### src/rtl/instr_fetch_unit_if.sv
// Bundle of the fetch unit's memory read port, IR load port, redirect
// input and observation outputs.
// master: the fetch unit. slave: the memory/IR/branch side.
interface instr_fetch_unit_if #(
    parameter int DATA_WIDTH = 16,
    parameter int ADDR_WIDTH = 16
);
    // Memory read handshake. The requester raises mem_req_o with a stable
    // mem_addr_o and keeps both unchanged until it sees mem_ack_i=1 at a
    // posedge. mem_data_i is valid in that same ack cycle. A raised request
    // is never withdrawn, and at most one request is outstanding.
    logic                  mem_req_o;
    logic [ADDR_WIDTH-1:0] mem_addr_o;
    logic                  mem_ack_i;
    logic [DATA_WIDTH-1:0] mem_data_i;

    // IR load port. ir_ld_no is low for exactly one cycle per word.
    logic                  ir_ready_i;
    logic                  ir_ld_no;
    logic [DATA_WIDTH-1:0] ir_data_o;
    logic [ADDR_WIDTH-1:0] ir_pc_o;

    // Control flow change.
    logic                  redirect_i;
    logic [ADDR_WIDTH-1:0] redirect_addr_i;

    // Observation.
    logic [1:0]            fifo_count_o;
    logic [1:0]            fetch_state;   // debug: 0=FETCH 1=WAIT 2=DISCARD

    modport master (
        output mem_req_o, mem_addr_o,
        input  mem_ack_i, mem_data_i,
        input  ir_ready_i,
        output ir_ld_no, ir_data_o, ir_pc_o,
        input  redirect_i, redirect_addr_i,
        output fifo_count_o, fetch_state
    );

    modport slave (
        input  mem_req_o, mem_addr_o,
        output mem_ack_i, mem_data_i,
        output ir_ready_i,
        input  ir_ld_no, ir_data_o, ir_pc_o,
        output redirect_i, redirect_addr_i,
        input  fifo_count_o, fetch_state
    );
endinterface

### src/rtl/instr_fetch_unit.sv
// Instruction fetch stage feeding the instruction register.
// Walks the PC, reads words over a req/ack handshake, buffers them in a
// 2-entry prefetch FIFO and hands each word to the IR with a one-cycle
// active-low load strobe. A redirect flushes the FIFO and restarts fetching
// at the new address; an in-flight read is completed and its data dropped.
// Optional feature macro: FETCH_STATS_EN adds stall_cnt_o, a saturating
// count of cycles spent waiting on memory with an empty FIFO.
module instr_fetch_unit #(
    parameter int                    DATA_WIDTH   = 16,
    parameter int                    ADDR_WIDTH   = 16,
    parameter logic [ADDR_WIDTH-1:0] RESET_VECTOR = '0
) (
    input  logic               clk_i,
    input  logic               reset_ni,
    instr_fetch_unit_if.master bus
`ifdef FETCH_STATS_EN
    ,
    output logic [15:0]        stall_cnt_o
`endif
);

    localparam int EW = ADDR_WIDTH + DATA_WIDTH;

    typedef enum logic [1:0] {
        S_FETCH   = 2'd0,
        S_WAIT    = 2'd1,
        S_DISCARD = 2'd2
    } state_t;

    state_t                state_q;
    logic [ADDR_WIDTH-1:0] pc_q;
    logic                  mem_req_q;
    logic [ADDR_WIDTH-1:0] mem_addr_q;

    // FIFO slots hold {pc, word}; slot0 is always the head.
    logic [EW-1:0]         slot0_q;
    logic [EW-1:0]         slot1_q;
    logic [1:0]            count_q;

    logic                  ir_ld_n_q;
    logic [DATA_WIDTH-1:0] ir_data_q;
    logic [ADDR_WIDTH-1:0] ir_pc_q;

    logic                  do_pop;
    logic                  do_push;
    logic [EW-1:0]         new_entry;

    // Pop needs a word already held (so a push is visible one edge later);
    // push only for a live (non-discarded) read that is not being flushed.
    always_comb begin
        do_pop    = (count_q != 2'd0) && bus.ir_ready_i && !bus.redirect_i;
        do_push   = (state_q == S_WAIT) && bus.mem_ack_i && !bus.redirect_i;
        new_entry = {pc_q, bus.mem_data_i};
    end

    // Fetch FSM: issues one request at a time, tracks the PC and handles
    // redirects, including dropping data of a read already in flight.
    always_ff @(posedge clk_i or negedge reset_ni) begin
        if (!reset_ni) begin
            state_q    <= S_FETCH;
            pc_q       <= RESET_VECTOR;
            mem_req_q  <= 1'b0;
            mem_addr_q <= RESET_VECTOR;
        end else begin
            case (state_q)
                S_FETCH: begin
                    // A request reserves the free slot, so a full FIFO blocks it.
                    if (!bus.redirect_i && (count_q != 2'd2)) begin
                        mem_req_q  <= 1'b1;
                        mem_addr_q <= pc_q;
                        state_q    <= S_WAIT;
                    end
                end
                S_WAIT: begin
                    if (bus.mem_ack_i) begin
                        mem_req_q <= 1'b0;
                        pc_q      <= pc_q + 1'b1;
                        state_q   <= S_FETCH;
                    end else if (bus.redirect_i) begin
                        state_q <= S_DISCARD;
                    end
                end
                S_DISCARD: begin
                    if (bus.mem_ack_i) begin
                        mem_req_q <= 1'b0;
                        state_q   <= S_FETCH;
                    end
                end
                default: begin
                    mem_req_q <= 1'b0;
                    state_q   <= S_FETCH;
                end
            endcase
            // Redirect overrides any PC increment made above.
            if (bus.redirect_i) begin
                pc_q <= bus.redirect_addr_i;
            end
        end
    end

    // Prefetch FIFO and IR load port: flush on redirect, otherwise push/pop.
    always_ff @(posedge clk_i or negedge reset_ni) begin
        if (!reset_ni) begin
            slot0_q   <= '0;
            slot1_q   <= '0;
            count_q   <= 2'd0;
            ir_ld_n_q <= 1'b1;
            ir_data_q <= '0;
            ir_pc_q   <= '0;
        end else if (bus.redirect_i) begin
            count_q   <= 2'd0;
            ir_ld_n_q <= 1'b1;
        end else begin
            ir_ld_n_q <= !do_pop;
            if (do_pop) begin
                ir_data_q <= slot0_q[DATA_WIDTH-1:0];
                ir_pc_q   <= slot0_q[EW-1:DATA_WIDTH];
            end
            case ({do_push, do_pop})
                2'b10: begin
                    if (count_q == 2'd0) begin
                        slot0_q <= new_entry;
                    end else begin
                        slot1_q <= new_entry;
                    end
                    count_q <= count_q + 2'd1;
                end
                2'b01: begin
                    slot0_q <= slot1_q;
                    count_q <= count_q - 2'd1;
                end
                2'b11: begin
                    if (count_q == 2'd1) begin
                        slot0_q <= new_entry;
                    end else begin
                        slot0_q <= slot1_q;
                        slot1_q <= new_entry;
                    end
                end
                default: begin
                end
            endcase
        end
    end

`ifdef FETCH_STATS_EN
    logic [15:0] stall_cnt_q;

    // Count cycles starved on memory: read outstanding, nothing buffered.
    always_ff @(posedge clk_i or negedge reset_ni) begin
        if (!reset_ni) begin
            stall_cnt_q <= 16'd0;
        end else if ((count_q == 2'd0) && (state_q != S_FETCH) &&
                     (stall_cnt_q != 16'hFFFF)) begin
            stall_cnt_q <= stall_cnt_q + 16'd1;
        end
    end

    assign stall_cnt_o = stall_cnt_q;
`endif

    assign bus.mem_req_o    = mem_req_q;
    assign bus.mem_addr_o   = mem_addr_q;
    assign bus.ir_ld_no     = ir_ld_n_q;
    assign bus.ir_data_o    = ir_data_q;
    assign bus.ir_pc_o      = ir_pc_q;
    assign bus.fifo_count_o = count_q;
    assign bus.fetch_state  = state_q;

endmodule

### src/flat_wrapper.sv
// flat-port wrapper written by rule: the top's interface ports become plain ports
module instr_fetch_unit_flat 
#(
    parameter int                    DATA_WIDTH   = 16,
    parameter int                    ADDR_WIDTH   = 16,
    parameter logic [ADDR_WIDTH-1:0] RESET_VECTOR = '0
)
  (clk_i, reset_ni, bus_mem_req_o, bus_mem_addr_o, bus_mem_ack_i, bus_mem_data_i, bus_ir_ready_i, bus_ir_ld_no, bus_ir_data_o, bus_ir_pc_o, bus_redirect_i, bus_redirect_addr_i, bus_fifo_count_o, bus_fetch_state);
  instr_fetch_unit_if #(.DATA_WIDTH(DATA_WIDTH), .ADDR_WIDTH(ADDR_WIDTH)) bus_i ();
  input  logic clk_i;
  input  logic reset_ni;
  output wire logic [$bits(bus_i.mem_req_o)-1:0] bus_mem_req_o;
  output wire logic [$bits(bus_i.mem_addr_o)-1:0] bus_mem_addr_o;
  input wire logic [$bits(bus_i.mem_ack_i)-1:0] bus_mem_ack_i;
  input wire logic [$bits(bus_i.mem_data_i)-1:0] bus_mem_data_i;
  input wire logic [$bits(bus_i.ir_ready_i)-1:0] bus_ir_ready_i;
  output wire logic [$bits(bus_i.ir_ld_no)-1:0] bus_ir_ld_no;
  output wire logic [$bits(bus_i.ir_data_o)-1:0] bus_ir_data_o;
  output wire logic [$bits(bus_i.ir_pc_o)-1:0] bus_ir_pc_o;
  input wire logic [$bits(bus_i.redirect_i)-1:0] bus_redirect_i;
  input wire logic [$bits(bus_i.redirect_addr_i)-1:0] bus_redirect_addr_i;
  output wire logic [$bits(bus_i.fifo_count_o)-1:0] bus_fifo_count_o;
  output wire logic [$bits(bus_i.fetch_state)-1:0] bus_fetch_state;
  assign bus_mem_req_o = bus_i.mem_req_o;
  assign bus_mem_addr_o = bus_i.mem_addr_o;
  assign bus_i.mem_ack_i = bus_mem_ack_i;
  assign bus_i.mem_data_i = bus_mem_data_i;
  assign bus_i.ir_ready_i = bus_ir_ready_i;
  assign bus_ir_ld_no = bus_i.ir_ld_no;
  assign bus_ir_data_o = bus_i.ir_data_o;
  assign bus_ir_pc_o = bus_i.ir_pc_o;
  assign bus_i.redirect_i = bus_redirect_i;
  assign bus_i.redirect_addr_i = bus_redirect_addr_i;
  assign bus_fifo_count_o = bus_i.fifo_count_o;
  assign bus_fetch_state = bus_i.fetch_state;
  instr_fetch_unit #(.DATA_WIDTH(DATA_WIDTH), .ADDR_WIDTH(ADDR_WIDTH), .RESET_VECTOR(RESET_VECTOR)) u_core (.clk_i(clk_i), .reset_ni(reset_ni), .bus(bus_i));
endmodule
### config.mk
export PLATFORM = ihp-sg13g2
export DESIGN_NAME = instr_fetch_unit_flat
export DESIGN_NICKNAME = d
export VERILOG_FILES = /design/src/rtl/instr_fetch_unit_if.sv /design/src/rtl/instr_fetch_unit.sv /design/src/flat_wrapper.sv
export SDC_FILE = /design/constraint.sdc
export NUM_CORES = 1
export LEC_CHECK = 0
export BUFFER_PORTS_ARGS = -buffer_cell sg13g2_buf_2
export CAP_MARGIN = 15
export CORE_ASPECT_RATIO = 0.7
export CORE_UTILIZATION = 55
export CTS_CLUSTER_SIZE = 4
export DETAILED_ROUTE_END_ITERATION = 16
export HOLD_SLACK_MARGIN = 0.15
export PLACE_DENSITY = 0.88
export SYNTH_ARGS = -nofsm -noshare
export SYNTH_HDL_FRONTEND = slang
export SYNTH_SLANG_ARGS = --single-unit
### constraint.sdc
create_clock -name clk_i -period 1.4 [get_ports clk_i]
set_input_delay 0.07 -clock clk_i [delete_from_list [all_inputs] [get_ports clk_i]]
set_output_delay 0.07 -clock clk_i [all_outputs]
set_load 0.005 [all_outputs]
## After elaboration in Yosys (flattened, before gate mapping)

Cells that the tools add are included.

| storage, ports and cells | value |
|---|---|
| register bits | 134 |
| input bits | 37 |
| output and inout port bits | 54 |

| cells by class | value |
|---|---|
| add/sub/neg operators | 3 |
| equal/unequal tests | 14 |
| muxes and demuxes | 20 |
| bitwise logic cells | 1 |
| reduce and logical (&&, ||, !) cells | 23 |

Operator list:

| cell | count |
|---|---|
| $mux 32 | 4 |
| $pmux 32 s3 | 1 |
| $pmux 32 s2 | 1 |
| $mux 16 | 3 |
| $add 16x1->16 const B | 1 |
| $mux 2 | 5 |
| $ne 2x2->1 const B | 4 |
| $reduce_and 2->1 | 4 |
| $reduce_bool 2->1 | 4 |
| $eq 2x1->1 const B | 3 |
| $eq 2x2->1 const B | 3 |
| $ne 2x1->1 const B | 3 |
| $pmux 2 s3 | 1 |
| $reduce_and 3->1 | 2 |
| $reduce_bool 3->1 | 2 |
| $logic_and 1x1->1 | 5 |
| $logic_not 2->1 | 2 |
| $pmux 2 s2 | 1 |
| $reduce_and 4->1 | 1 |
| $mux 1 | 3 |
| $ne 3x3->1 const B | 1 |
| $add 2x1->2 const B | 1 |
| $logic_not 1->1 | 2 |
| $pmux 1 s2 | 1 |
| other kinds (3) | 3 |

## Depth between registers and ports, before layout

Gate-level depths: netlist of run 1.

| logic depth | value |
|---|---|
| depth in word-level cells | 6 |
| mapped depth | 8 |
| depth with buffers taken out | 5 |

## Worst setup path after synthesis of run 1

OpenSTA, ideal clock, no wires.

| timing | value |
|---|---|
| path kind | flip-flop to flip-flop |
| from | reg u_core.state_q[0] (netlist: u_core.bus.fetch_state[0]) |
| to | reg u_core.slot0_q[23] |
| arrival | 1.132 ns |
| setup slack | 0.146 ns |
| stages on the path, launching flop included | 9 |
| buffers on the path | 3 |
| period minus slack after synthesis | 1.254 ns |
| path through | dfrbpq_1 -> buf_8 -> nor2b_1 -> and2_1 -> buf_4 -> a21oi_1 -> nor2_2 -> buf_8 -> mux2_1 |

| between the ends | value |
|---|---|
| word-level cells in the longest chain between the ends | 6 |
| elaborated cells on any way between the ends | 10 |
| classes of those cells | 5 x eq/ne; 1 x mux; 4 x reduce/logical |

RTL lines:

| element | RTL line | source |
|---|---|---|
| start, declared | instr_fetch_unit.sv:30 | `state_t state_q;` |
| start signal, assigned | instr_fetch_unit.sv:60 | `state_q <= S_FETCH;` |
| start signal, assigned | instr_fetch_unit.sv:71 | `state_q <= S_WAIT;` |
| start signal, assigned | instr_fetch_unit.sv:78 | `state_q <= S_FETCH;` |
| $eq 2x1->1 * | instr_fetch_unit.sv:52 | `do_push = (state_q == S_WAIT) && bus.mem_ack_i && !bus.redirect_i;` |
| $logic_and 1x1->1 * (2 in series) | instr_fetch_unit.sv:52 |  |
| $eq 2x2->1 or $eq 2x1->1 (tied branches) | instr_fetch_unit.sv:119 | `case ({do_push, do_pop})` |
| $ne 2x1->1 (no line) or $reduce_bool 3->1 (tied branches) | - |  |
| $reduce_and 3->1 (no line) | - |  |
| end signal, assigned | instr_fetch_unit.sv:122 | `slot0_q <= new_entry;` |
| end signal, assigned | instr_fetch_unit.sv:129 | `slot0_q <= slot1_q;` |
| end signal, assigned | instr_fetch_unit.sv:134 | `slot0_q <= new_entry;` |
| end, declared | instr_fetch_unit.sv:36 | `logic [EW-1:0] slot0_q;` |

Mark *: on every way between the ends. The rest lies on a longest branch, timed or not.
A chain may end at the register's enable or synchronous reset.

## Final worst setup path of run 1

| timing | value |
|---|---|
| from | reg u_core.state_q[0] (netlist: u_core.bus.fetch_state[0]) |
| to | reg u_core.slot0_q[31] |

The elaborated chain is that of the path after synthesis.

==> results of run 1 <==
## cells in the final DEF, fill, tap and decap left out, drive strengths merged
cell / n
a21oi: 6
and3: 1
and4: 1
or4: 1
inv: 11
dfrbpq: 134
nand4: 4
xnor2: 7
nand2: 25
buf: 210
o21ai: 18
nor2b: 3
nor4: 1
mux2: 146
nor2: 8
and2: 4
nand2b: 1
nand3: 5
dlygate4sd3: 39
xor2: 10
nor3: 3
## repair_timing
action / 4_1_cts / 5_1_grt
gates cloned: 0 / 0
setup endpoints to repair: 2 / 33
pin swaps: 1 / 2
setup buffers: 0 / 6
gates resized for setup: 1 / 3
endpoints found under the hold margin: 67 / 0
hold buffers: 39 / 0
## cells in the mapped netlist, types with 2 or more instances
master / number / area [sq um]
buf_4: 11 / 160
nand2_1: 24 / 174
nor2_2: 2 / 21.8
nand3_1: 5 / 45.4
nor2b_1: 3 / 27.2
nor3_1: 2 / 18.1
nand4_1: 4 / 43.5
buf_1: 8 / 58.1
mux2_1: 146 / 2650
xnor2_1: 7 / 102
buf_2: 8 / 72.6
nor2_1: 6 / 43.5
o21ai_1: 18 / 163
and2_1: 4 / 36.3
xor2_1: 10 / 145
buf_8: 6 / 142
dfrbpq_1: 134 / 6560
a21oi_1: 6 / 54.4
inv_1: 5 / 27.2
## critical path: stages (launching register included)
cell and delay (ns):
dfrbpq_1 0.21, nor2b_2 0.16, nand2_2 0.13, o21ai_1 0.19, buf_4 0.17, buf_1 0.12
mux2_1 0.19, mux2_1 0.12
## per-stage QoR
| stage | utilization (%) | setup TNS (ns) | instances |
|---|---|---|---|
| finish | 73.7 | -0.0545 | 638 |
| detailed placement | 61.8 | 0 | 538 |
| CTS | 73.4 | -0.00740 | 632 |
| global placement | 61.8 | 0 | 538 |
| floorplan | - | 0 | 416 |
| global route | 73.7 | -1.32 | 638 |
## where the power goes
group          internal [mW]  switching, mW  total [mW]
Combinational          0.932          0.491        1.42
Clock                   3.39           1.38        4.77
Sequential              6.57          0.386        6.96
## layer usage
metal	part of all wire (%)	wire length, um
Metal4	4.3	864
Metal3	44	8900
Metal5	0.12	24
Metal2	51	10300
## cell families (layout without fill, tap and decap cells)
group	after synthesis	count (layout)
AND/OR/NAND/NOR	57	57
AO/OA/AOI/OAI	24	24
flip-flops	134	134
multiplexers	146	146
XOR/XNOR	17	17
buffers and inverters	38	260
## area by class of cell
| type | count | share of cell area (%) |
|---|---|---|
| flip-flops and latches | 134 | 47.4 |
| multi-input cells | 244 | 26.2 |
| repair buffers | 200 | 15.1 |
| clock buffers | 49 | 10.9 |
| clock inverters | 6 | 0.236 |
| inverters | 5 | 0.197 |
## final timing paths
kind	startpoint	slack [ns]	to
worst max register to register	u_core.bus.fetch_state[0]	-0.02	u_core.slot0_q[31]
worst min register to register	u_core.slot0_q[29]	0.31	u_core.bus.ir_pc_o[13]
worst min-delay path	bus_redirect_addr_i[6]	0.26	u_core.pc_q[6]
max in group asynchronous	reset_ni	0.56	u_core.pc_q[4]
worst max-delay path	u_core.bus.fetch_state[0]	-0.02	u_core.slot0_q[31]
min in group asynchronous	reset_ni	0.32	u_core.bus.ir_data_o[3]
## sequential cells by signal (all words and copies together) (netlist names)
name / cells
u_core.bus.fetch_state: 2
u_core.bus.fifo_count_o: 2
u_core.bus.ir_data_o: 16
u_core.bus.ir_ld_no: 1
u_core.bus.ir_pc_o: 16
u_core.bus.mem_addr_o: 16
u_core.bus.mem_req_o: 1
u_core.pc_q: 16
u_core.slot0_q: 32
u_core.slot1_q: 32
==> metrics.md, run 1 <==
| Metric | Value |
|---|---|
| Status | `finished with violations` |
| Failing checks | `max-fanout violations, negative setup slack` |
| Number of CTS-inserted buffers | `49` |
| Busiest grt layer | `Metal2` |
| Max H-tree Level | `5` |
| Buffers on Ports | `90` |
| Leakage power | `450 nW` |
| Hold Fails Final Rpt | `0` |
| Die Area | `0.0305 sq mm` |
| DR WL/cell | `31.4 um` |
| Syn avg cell area | `25.6 sq um` |
| Final min period | `1.42 ns` |
| Maximum clock frequency | `706 MHz` |
| Overall Power | `13.2 mW` |
| Number of global-route vias before repair | `4138` |
| Final worst slack | `-0.0169 ns` |
| Post-Place Worst Slack | `0.00963 ns` |
| Routability cong. | `0.528` |
| Slew Viols, Final | `0` |
| Fillers | `688` |
| Post-synthesis compound-gate area fraction | `2.04%` |
| Final ANT Viol Nets | `0` |
| Grt Metal3 use | `14.2%` |
| Row cnt | `30` |
| Layout Nets | `671` |
| Core ar. | `0.0188 sq mm` |
| Yosys reg bits | `134` |
| Critical Path AT | `1.65 ns` |
| Xor and xnor area share after synthesis | `2.32%` |
| GRT Util Overall | `8.68%` |
| CP endpoint kind | `flip-flop` |
| # IOs | `91` |
| Worst hold slack | `0.261 ns` |
| Routed vias/inst | `6.11` |
| Worst-skew pair later-pin latency | `0.36 ns` |
| Top_reg_cell synth | `dfrbpq_1` |
| Max Cap Viol | `0` |
| Multi-input gate area | `0.00363 sq mm` |
| Slew margin rel. | `89.2%` |
| Largest family of logic cells by synthesized area | `multiplexers` |
| Initial Util | `56.7%` |
| # DRC | `0` |
| Congestion Overflow GR | `0` |
| Metal4 Use GR | `0.284%` |
| Worst Clk Skew | `0.00885 ns` |
| Pins over their fanout limit | `1` |
| Worst R2R Path Depth | `7` |
| Post-DP HPWL | `13.5 mm` |
| CP max FO | `5` |
| Detailed Route WL | `20.1 mm` |
| Worst hold-check path type | `in2reg` |
| Initial DRT Pass Iterations | `4` |
| Mapped Cells | `416` |
| Clock buffer depth | `3` |
| Die Wd | `201 um` |
| Clock sinks | `134` |
| VDD IR max | `0.00859 V` |
| Share of cells above drive strength 1 | `25.9%` |
| Startpoint types | `flip-flop` |
| Vias | `3901` |
| Layout area overhead | `30.0%` |
| Clock slew at reported path FFs | `0.03 ns` |
| Yosys warnings | `1` |
| 1st-iter DRT viols | `236` |
| Worst Setup Path Type | `reg2reg` |
| Post-route cell area | `0.0138 sq mm` |
| Period utilization | `101%` |
| First-pass GRT wire length | `29.9 mm` |
| Metal2 Use GR | `20.8%` |
| Synth Net Count | `453` |
| Post-synthesis mux area share | `24.9%` |
| Register area share after synthesis | `61.7%` |
| Pwr dens | `950 mW/mm^2` |
| Largest net degree at the start of global routing | `17` |
| Placed inst area | `0.0116 sq mm` |
| Slew @ Worst Pin | `0.270 ns` |
| Hold Path Stages | `4` |
| Crit path required time | `1.64 ns` |
| Post-Syn Area | `0.0106 sq mm` |
| Post-synthesis cell type count | `26` |
| Initial antenna violation count | `0` |
| CTS tree | `built` |
| Tap Cells | `0` |
| Register area | `0.00656 sq mm` |
| Simple-gate share of the synthesized area | `4.79%` |
| Die height | `151 um` |
| # diodes | `0` |
| Clock root buffer | `buf_8` |
| Setup Viol. Count Final | `7` |
No activity file was read; power rests on OpenSTA's default activity.
==> run 2, diff against run 1 <==
--- a/config.mk
+++ b/config.mk
@@ -13,6 +13,7 @@
 export DETAILED_ROUTE_END_ITERATION = 16
 export HOLD_SLACK_MARGIN = 0.15
 export PLACE_DENSITY = 0.88
+export SETUP_SLACK_MARGIN = 0.5
 export SYNTH_ARGS = -nofsm -noshare
 export SYNTH_HDL_FRONTEND = slang
 export SYNTH_SLANG_ARGS = --single-unit
==> run 2 against run 1 <==
Against the previous run:
- the flow finishes with violations (max-fanout violations)
- combinational power up 19%
- sequential share of layout area down 4.1 points
- routed wire length up 41%
- sequential cell count unchanged
- cell area up 9.8%
- die area unchanged
- via count up 22%
- utilization up 7.2 points
- clock skew up 0.0029 ns
- cell count up 7.8%
- largest cell class unchanged
- largest power group unchanged
- highest routed layer unchanged
==> metrics.md, run 2 (synthesis gave the netlist of run 1 again) <==
| Metric | Value |
|---|---|
| Status | `finished with violations` |
| Failing checks | `max-fanout violations` |
| Pins over their fanout limit | `1` |
| Slew margin rel. | `89.1%` |
| Clock slew at reported path FFs | `0.03 ns` |
| Die Wd | `201 um` |
| Worst-skew pair later-pin latency | `0.37 ns` |
| Critical Path AT | `1.59 ns` |
| Congestion Overflow GR | `0` |
| Clock sinks | `134` |
| Reg2reg setup slack | `0.06 ns` |
| Commonest non-fill, non-tap cell in the layout | `mux2_1` |
| Fin cells | `688` |
| Max H-tree Level | `5` |
| Crit path required time | `1.65 ns` |
| Worst hold-check path type | `in2reg` |
| Leakage power | `415 nW` |
| Worst Hold End | `u_core.bus.mem_addr_o[11]` |
| Tap Cells | `0` |
| # DRC | `0` |
| WL Metal4 | `2.56 mm` |
| CP endpoint kind | `flip-flop` |
| Clock buffer depth | `3` |
| CTS tree | `built` |
| Row cnt | `30` |
| Routed wl Metal3 | `11.3 mm` |
| Layout area overhead | `42.7%` |
| Maximum clock frequency | `746 MHz` |
| Uppermost layer routed | `Metal5` |
| Buffers on Ports | `90` |
| VDD IR max | `0.00787 V` |
| Most frequent cells in the layout | `mux2_1 (146), dfrbpq_1 (124), buf_2 (102), buf_1 (65), buf_8 (56)` |
| Fillers | `539` |
| Number of global-route vias before repair | `4523` |
| Share of cells above drive strength 1 | `32.7%` |
| DR WL/cell | `41.0 um` |
| Overall Power | `13.7 mW` |
| Hold Crit Start | `bus_redirect_i` |
| 1st-iter DRT viols | `382` |
| Worst R2R Path Depth | `8` |
| Detailed Route WL | `28.2 mm` |
| Largest net degree at the start of global routing | `17` |
| Hold Fails Final Rpt | `0` |
| Worst Clk Skew | `0.0117 ns` |
| Initial Util | `56.7%` |
| # IOs | `91` |
| DRT Metal2 WL | `14.3 mm` |
| Max Cap Viol | `0` |
| Clock root buffer | `buf_8` |
| Die Area | `0.0305 sq mm` |
| CP max FO | `5` |
| Worst reg2reg startpoint | `u_core.bus.fetch_state[0]` |
| Pwr dens | `902 mW/mm^2` |
| Post-DP HPWL | `13.4 mm` |
| Final min period | `1.34 ns` |
| GRT Util Overall | `10.2%` |
| Die height | `151 um` |
| Setup Viol. Count Final | `0` |
| Placed insts | `531` |
| Core ar. | `0.0188 sq mm` |
| Period utilization | `95.7%` |
| Worst Setup Path Type | `reg2reg` |
| RSZ-0062 raised after global routing | `yes` |
| Slew Viols, Final | `0` |
| Hold Path Stages | `4` |
| Initial DRT Pass Iterations | `4` |
| Regs by FF count | `u_core.slot0_q (32), u_core.slot1_q (32)` |
| Vias | `4743` |
| First-pass GRT wire length | `35.0 mm` |
| Reg2reg end | `u_core.slot0_q[11]` |
| Initial antenna violation count | `0` |
| Routability cong. | `0.513` |
| Number of CTS-inserted buffers | `49` |
| # diodes | `0` |
| Layout Nets | `719` |
| Startpoint types | `flip-flop` |
| Final ANT Viol Nets | `0` |
| Slew @ Worst Pin | `0.273 ns` |
| Routed vias/inst | `6.89` |
==> run 2: cell count changes in the layout (fill, tap and decap cells not counted), moves of 3 or more <==
cell           change
dfrbpq_1          -10
dlygate4sd3_1      +3
nand2_2            +8
buf_1             +14
dfrbpq_2          +10
buf_16            +15
nand2_1            -8
buf_8             +19
==> run 2: layer usage <==
metal | global-route usage (%) | vias to the layer above
Metal4 | 0.341 | 5
Metal3 | 15.4 | 293
Metal5 | 0 | -
Metal2 | 26.1 | 2342
Metal1 | - | 2103
==> run 2: worst max-delay path: stages, from the launching register on <==
cell      delay, ns
dfrbpq_2       0.20
nor2b_2        0.13
nand2_2        0.09
o21ai_1        0.17
buf_2          0.14
buf_8          0.10
buf_8          0.09
mux2_1         0.17
mux2_1         0.13
==> run 2: stage by stage <==
step	hold slack (ns)	worst slack (ns)	utilization, %	TNS, ns	cell area (sq um)
after floorplan	0.167	0.225	-	0	10800
after global placement	0.237	0.136	61.5	0	11500
after detailed placement	0.241	0.0793	61.5	0	11500
after CTS	-0.112	0.240	76.7	0	14400
after global routing	0.217	-0.00702	80.9	-0.00702	15200
final	0.216	0.0603	80.9	0	15200
==> run 2: power breakdown <==
group          switching, mW  internal, mW
Clock                   1.55          3.41
Sequential             0.479          6.58
Combinational          0.646          1.04
Total                   2.68          11.0
==> run 2: worst max path at each step <==
stage | endpoint | from
detailed placement | u_core.bus.ir_data_o[13] | u_core.bus.fifo_count_o[0]
global route | u_core.pc_q[10] | u_core.pc_q[3]
CTS | u_core.slot0_q[2] | u_core.bus.fetch_state[0]
finish | u_core.slot0_q[11] | u_core.bus.fetch_state[0]
floorplan | u_core.slot0_q[23] | u_core.bus.fetch_state[0]
global placement | u_core.slot0_q[26] | u_core.bus.fetch_state[1]
==> run 2: area by class of cell <==
cell class / instances / area (sq um) / area share (%)
Sequential cell: 134 / 6580 / 43.3
Clock buffer: 51 / 1520 / 10.0
Multi-Input combinational cell: 244 / 3700 / 24.3
Inverter: 5 / 29.0 / 0.191
Timing Repair Buffer: 248 / 3330 / 21.9
Clock inverter: 6 / 32.7 / 0.215
==> run 2: what timing repair did <==
item | 4_1_cts | 5_1_grt
setup endpoints to repair | 126 | 133
gates resized for setup | 69 | 52
endpoints found under the hold margin | 69 | 5
hold buffers | 41 | 2
setup buffers | 27 | 30
pin swaps | 13 | 18
==> run 3, diff against run 2 <==
--- a/config.mk
+++ b/config.mk
@@ -11,8 +11,9 @@
 export CORE_UTILIZATION = 55
 export CTS_CLUSTER_SIZE = 4
 export DETAILED_ROUTE_END_ITERATION = 16
-export HOLD_SLACK_MARGIN = 0.15
+export HOLD_SLACK_MARGIN = 0.08
 export PLACE_DENSITY = 0.88
+export RECOVER_POWER = 100
 export SETUP_SLACK_MARGIN = 0.5
 export SYNTH_ARGS = -nofsm -noshare
 export SYNTH_HDL_FRONTEND = slang
==> run 3 against run 2 <==
Against the previous run:
- the run still ends with max-fanout violations unresolved
- utilization down 2.7 points
- clock-buffer cell count unchanged
- global-route usage shrank 0.25 points
==> metrics.md, run 3 (synthesis gave the netlist of run 1 again) <==
| Metric | Value |
|---|---|
| First-pass GRT wire length | `34.4 mm` |
| Core ar. | `0.0188 sq mm` |
| Final ANT Viol Nets | `0` |
| Final min period | `1.35 ns` |
| Leakage power | `428 nW` |
| Buffers on Ports | `90` |
| Initial antenna violation count | `0` |
| Slew Viols, Final | `0` |
| Regs by FF count | `u_core.slot0_q (32), u_core.slot1_q (32)` |
| Final TNS setup | `0 ns` |
| Worst Setup Path Type | `reg2reg` |
| Clock sinks | `134` |
| Period utilization | `96.7%` |
| # IOs | `91` |
| Most frequent cells in the layout | `mux2_1 (146), dfrbpq_1 (125), buf_1 (109), buf_8 (59), buf_2 (49)` |
| Worst hold-check path type | `in2reg` |
| Startpoint types | `flip-flop` |
| Congestion Overflow GR | `0` |
| Die Area | `0.0305 sq mm` |
| # diodes | `0` |
| Pins over their fanout limit | `1` |
| Status | `finished with violations` |
| Max H-tree Level | `5` |
| Critical Path AT | `1.59 ns` |
| Post-route cell area | `0.0147 sq mm` |
| Post-Place Worst Slack | `0.0793 ns` |
| 1st-iter DRT viols | `370` |
| Setup Viol. Count Final | `0` |
| Share of cells above drive strength 1 | `24.4%` |
| Worst-skew pair later-pin latency | `0.37 ns` |
| GRT Util Overall | `9.97%` |
| CP max FO | `5` |
| Post-DP HPWL | `13.4 mm` |
| Row cnt | `30` |
| Pwr dens | `913 mW/mm^2` |
| Clock buffer depth | `3` |
| Final Util | `78.2%` |
| Number of global-route vias before repair | `4490` |
| RSZ-0062 raised after global routing | `yes` |
| Crit path largest cell delay | `0.22 ns` |
| CTS tree | `built` |
| Slew @ Worst Pin | `0.244 ns` |
| Clock root buffer | `buf_8` |
| VDD IR max | `0.00530 V` |
| Vias | `4577` |
| Overall Power | `13.4 mW` |
| Placed inst area | `0.0115 sq mm` |
| Hold Fails Final Rpt | `0` |
| Most used cell, CP | `mux2_1` |
| Routability cong. | `0.513` |
| Failing checks | `max-fanout violations` |
| Final worst slack | `0.0467 ns` |
| Worst Clk Skew | `0.00580 ns` |
| Detailed Route WL | `25.7 mm` |
| Die height | `151 um` |
| CP endpoint kind | `flip-flop` |
| Routed vias/inst | `6.80` |
| Slew margin rel. | `90.3%` |
| Commonest non-fill, non-tap cell in the layout | `mux2_1` |
| # DRC | `0` |
| Initial DRT Pass Iterations | `4` |
| Critical-path top delay cell | `dfrbpq_1` |
| Tap Cells | `0` |
| DR WL/cell | `38.2 um` |
| Largest net degree at the start of global routing | `17` |
| Initial Util | `56.7%` |
| Maximum clock frequency | `739 MHz` |
| Number of CTS-inserted buffers | `49` |
| Clock slew at reported path FFs | `0.03 ns` |
| CP cell instances | `nor2b_2, nand2_2, o21ai_1, buf_4, buf_2, mux2_1, mux2_1` |
| Layout Nets | `704` |
| Die Wd | `201 um` |
| Layout area overhead | `38.0%` |
| Crit path required time | `1.64 ns` |
| Max Cap Viol | `0` |
[run 3: cell type report]
type                       instances  area (sq um)
sequential                       134          6580
clock buffer                      51          1520
inverter                           5          27.2
multi-input combinational        244          3690
clock inverter                     6          32.7
fill                             603          4090
timing repair buffer             233          2840
[run 3: worst paths after layout]
| path | start | to | slack, ns | cells after the start |
|---|---|---|---|---|
| hold / removal | bus_redirect_i | u_core.pc_q[14] | 0.14 | 3 |
| min in group asynchronous | reset_ni | u_core.slot1_q[23] | 0.28 | 2 |
| hold reg to reg | u_core.bus.ir_data_o[8] | u_core.bus.ir_data_o[8] | 0.31 | 1 |
| max in group asynchronous | reset_ni | u_core.slot0_q[11] | 0.80 | 3 |
| setup / recovery | u_core.bus.fetch_state[0] | u_core.slot0_q[17] | 0.05 | 7 |
| setup reg to reg | u_core.bus.fetch_state[0] | u_core.slot0_q[17] | 0.05 | 7 |
[run 3: critical path: cells and delay by family (launching register included)]
kind | cells | cell delay [ns]
mux | 2 | 0.31
buf+inv | 2 | 0.28
simple gates | 2 | 0.24
flops | 1 | 0.22
compound gates | 1 | 0.17
[run 3: timing repair]
item                       CTS  global route
hold endpoints to repair    53             2
setup buffers               27            16
pin swaps                   13            11
setup endpoints to repair  126           133
hold buffers                41             1
resized for setup           69            29
[run 3: metrics by stage]
stage / hold slack (ns) / std cells
3_5_place_dp: 0.241 / 531
5_1_grt: 0.119 / 673
6_report: 0.136 / 673
2_1_floorplan: 0.167 / 416
4_1_cts: -0.112 / 656
3_3_place_gp: 0.237 / 531
[run 3: power breakdown]
part | switching, mW | internal, mW
combinational | 0.609 | 0.898
sequential | 0.442 | 6.58
clock | 1.47 | 3.41
[run 3: layer usage]
layer   track usage [%]  vias to the layer above  routed length [um]
Metal3             15.3                      251               10500
Metal5                0                        -                   0
Metal2             25.3                     2254               13300
Metal4            0.156                        0                1950
Metal1                -                     2072                   -
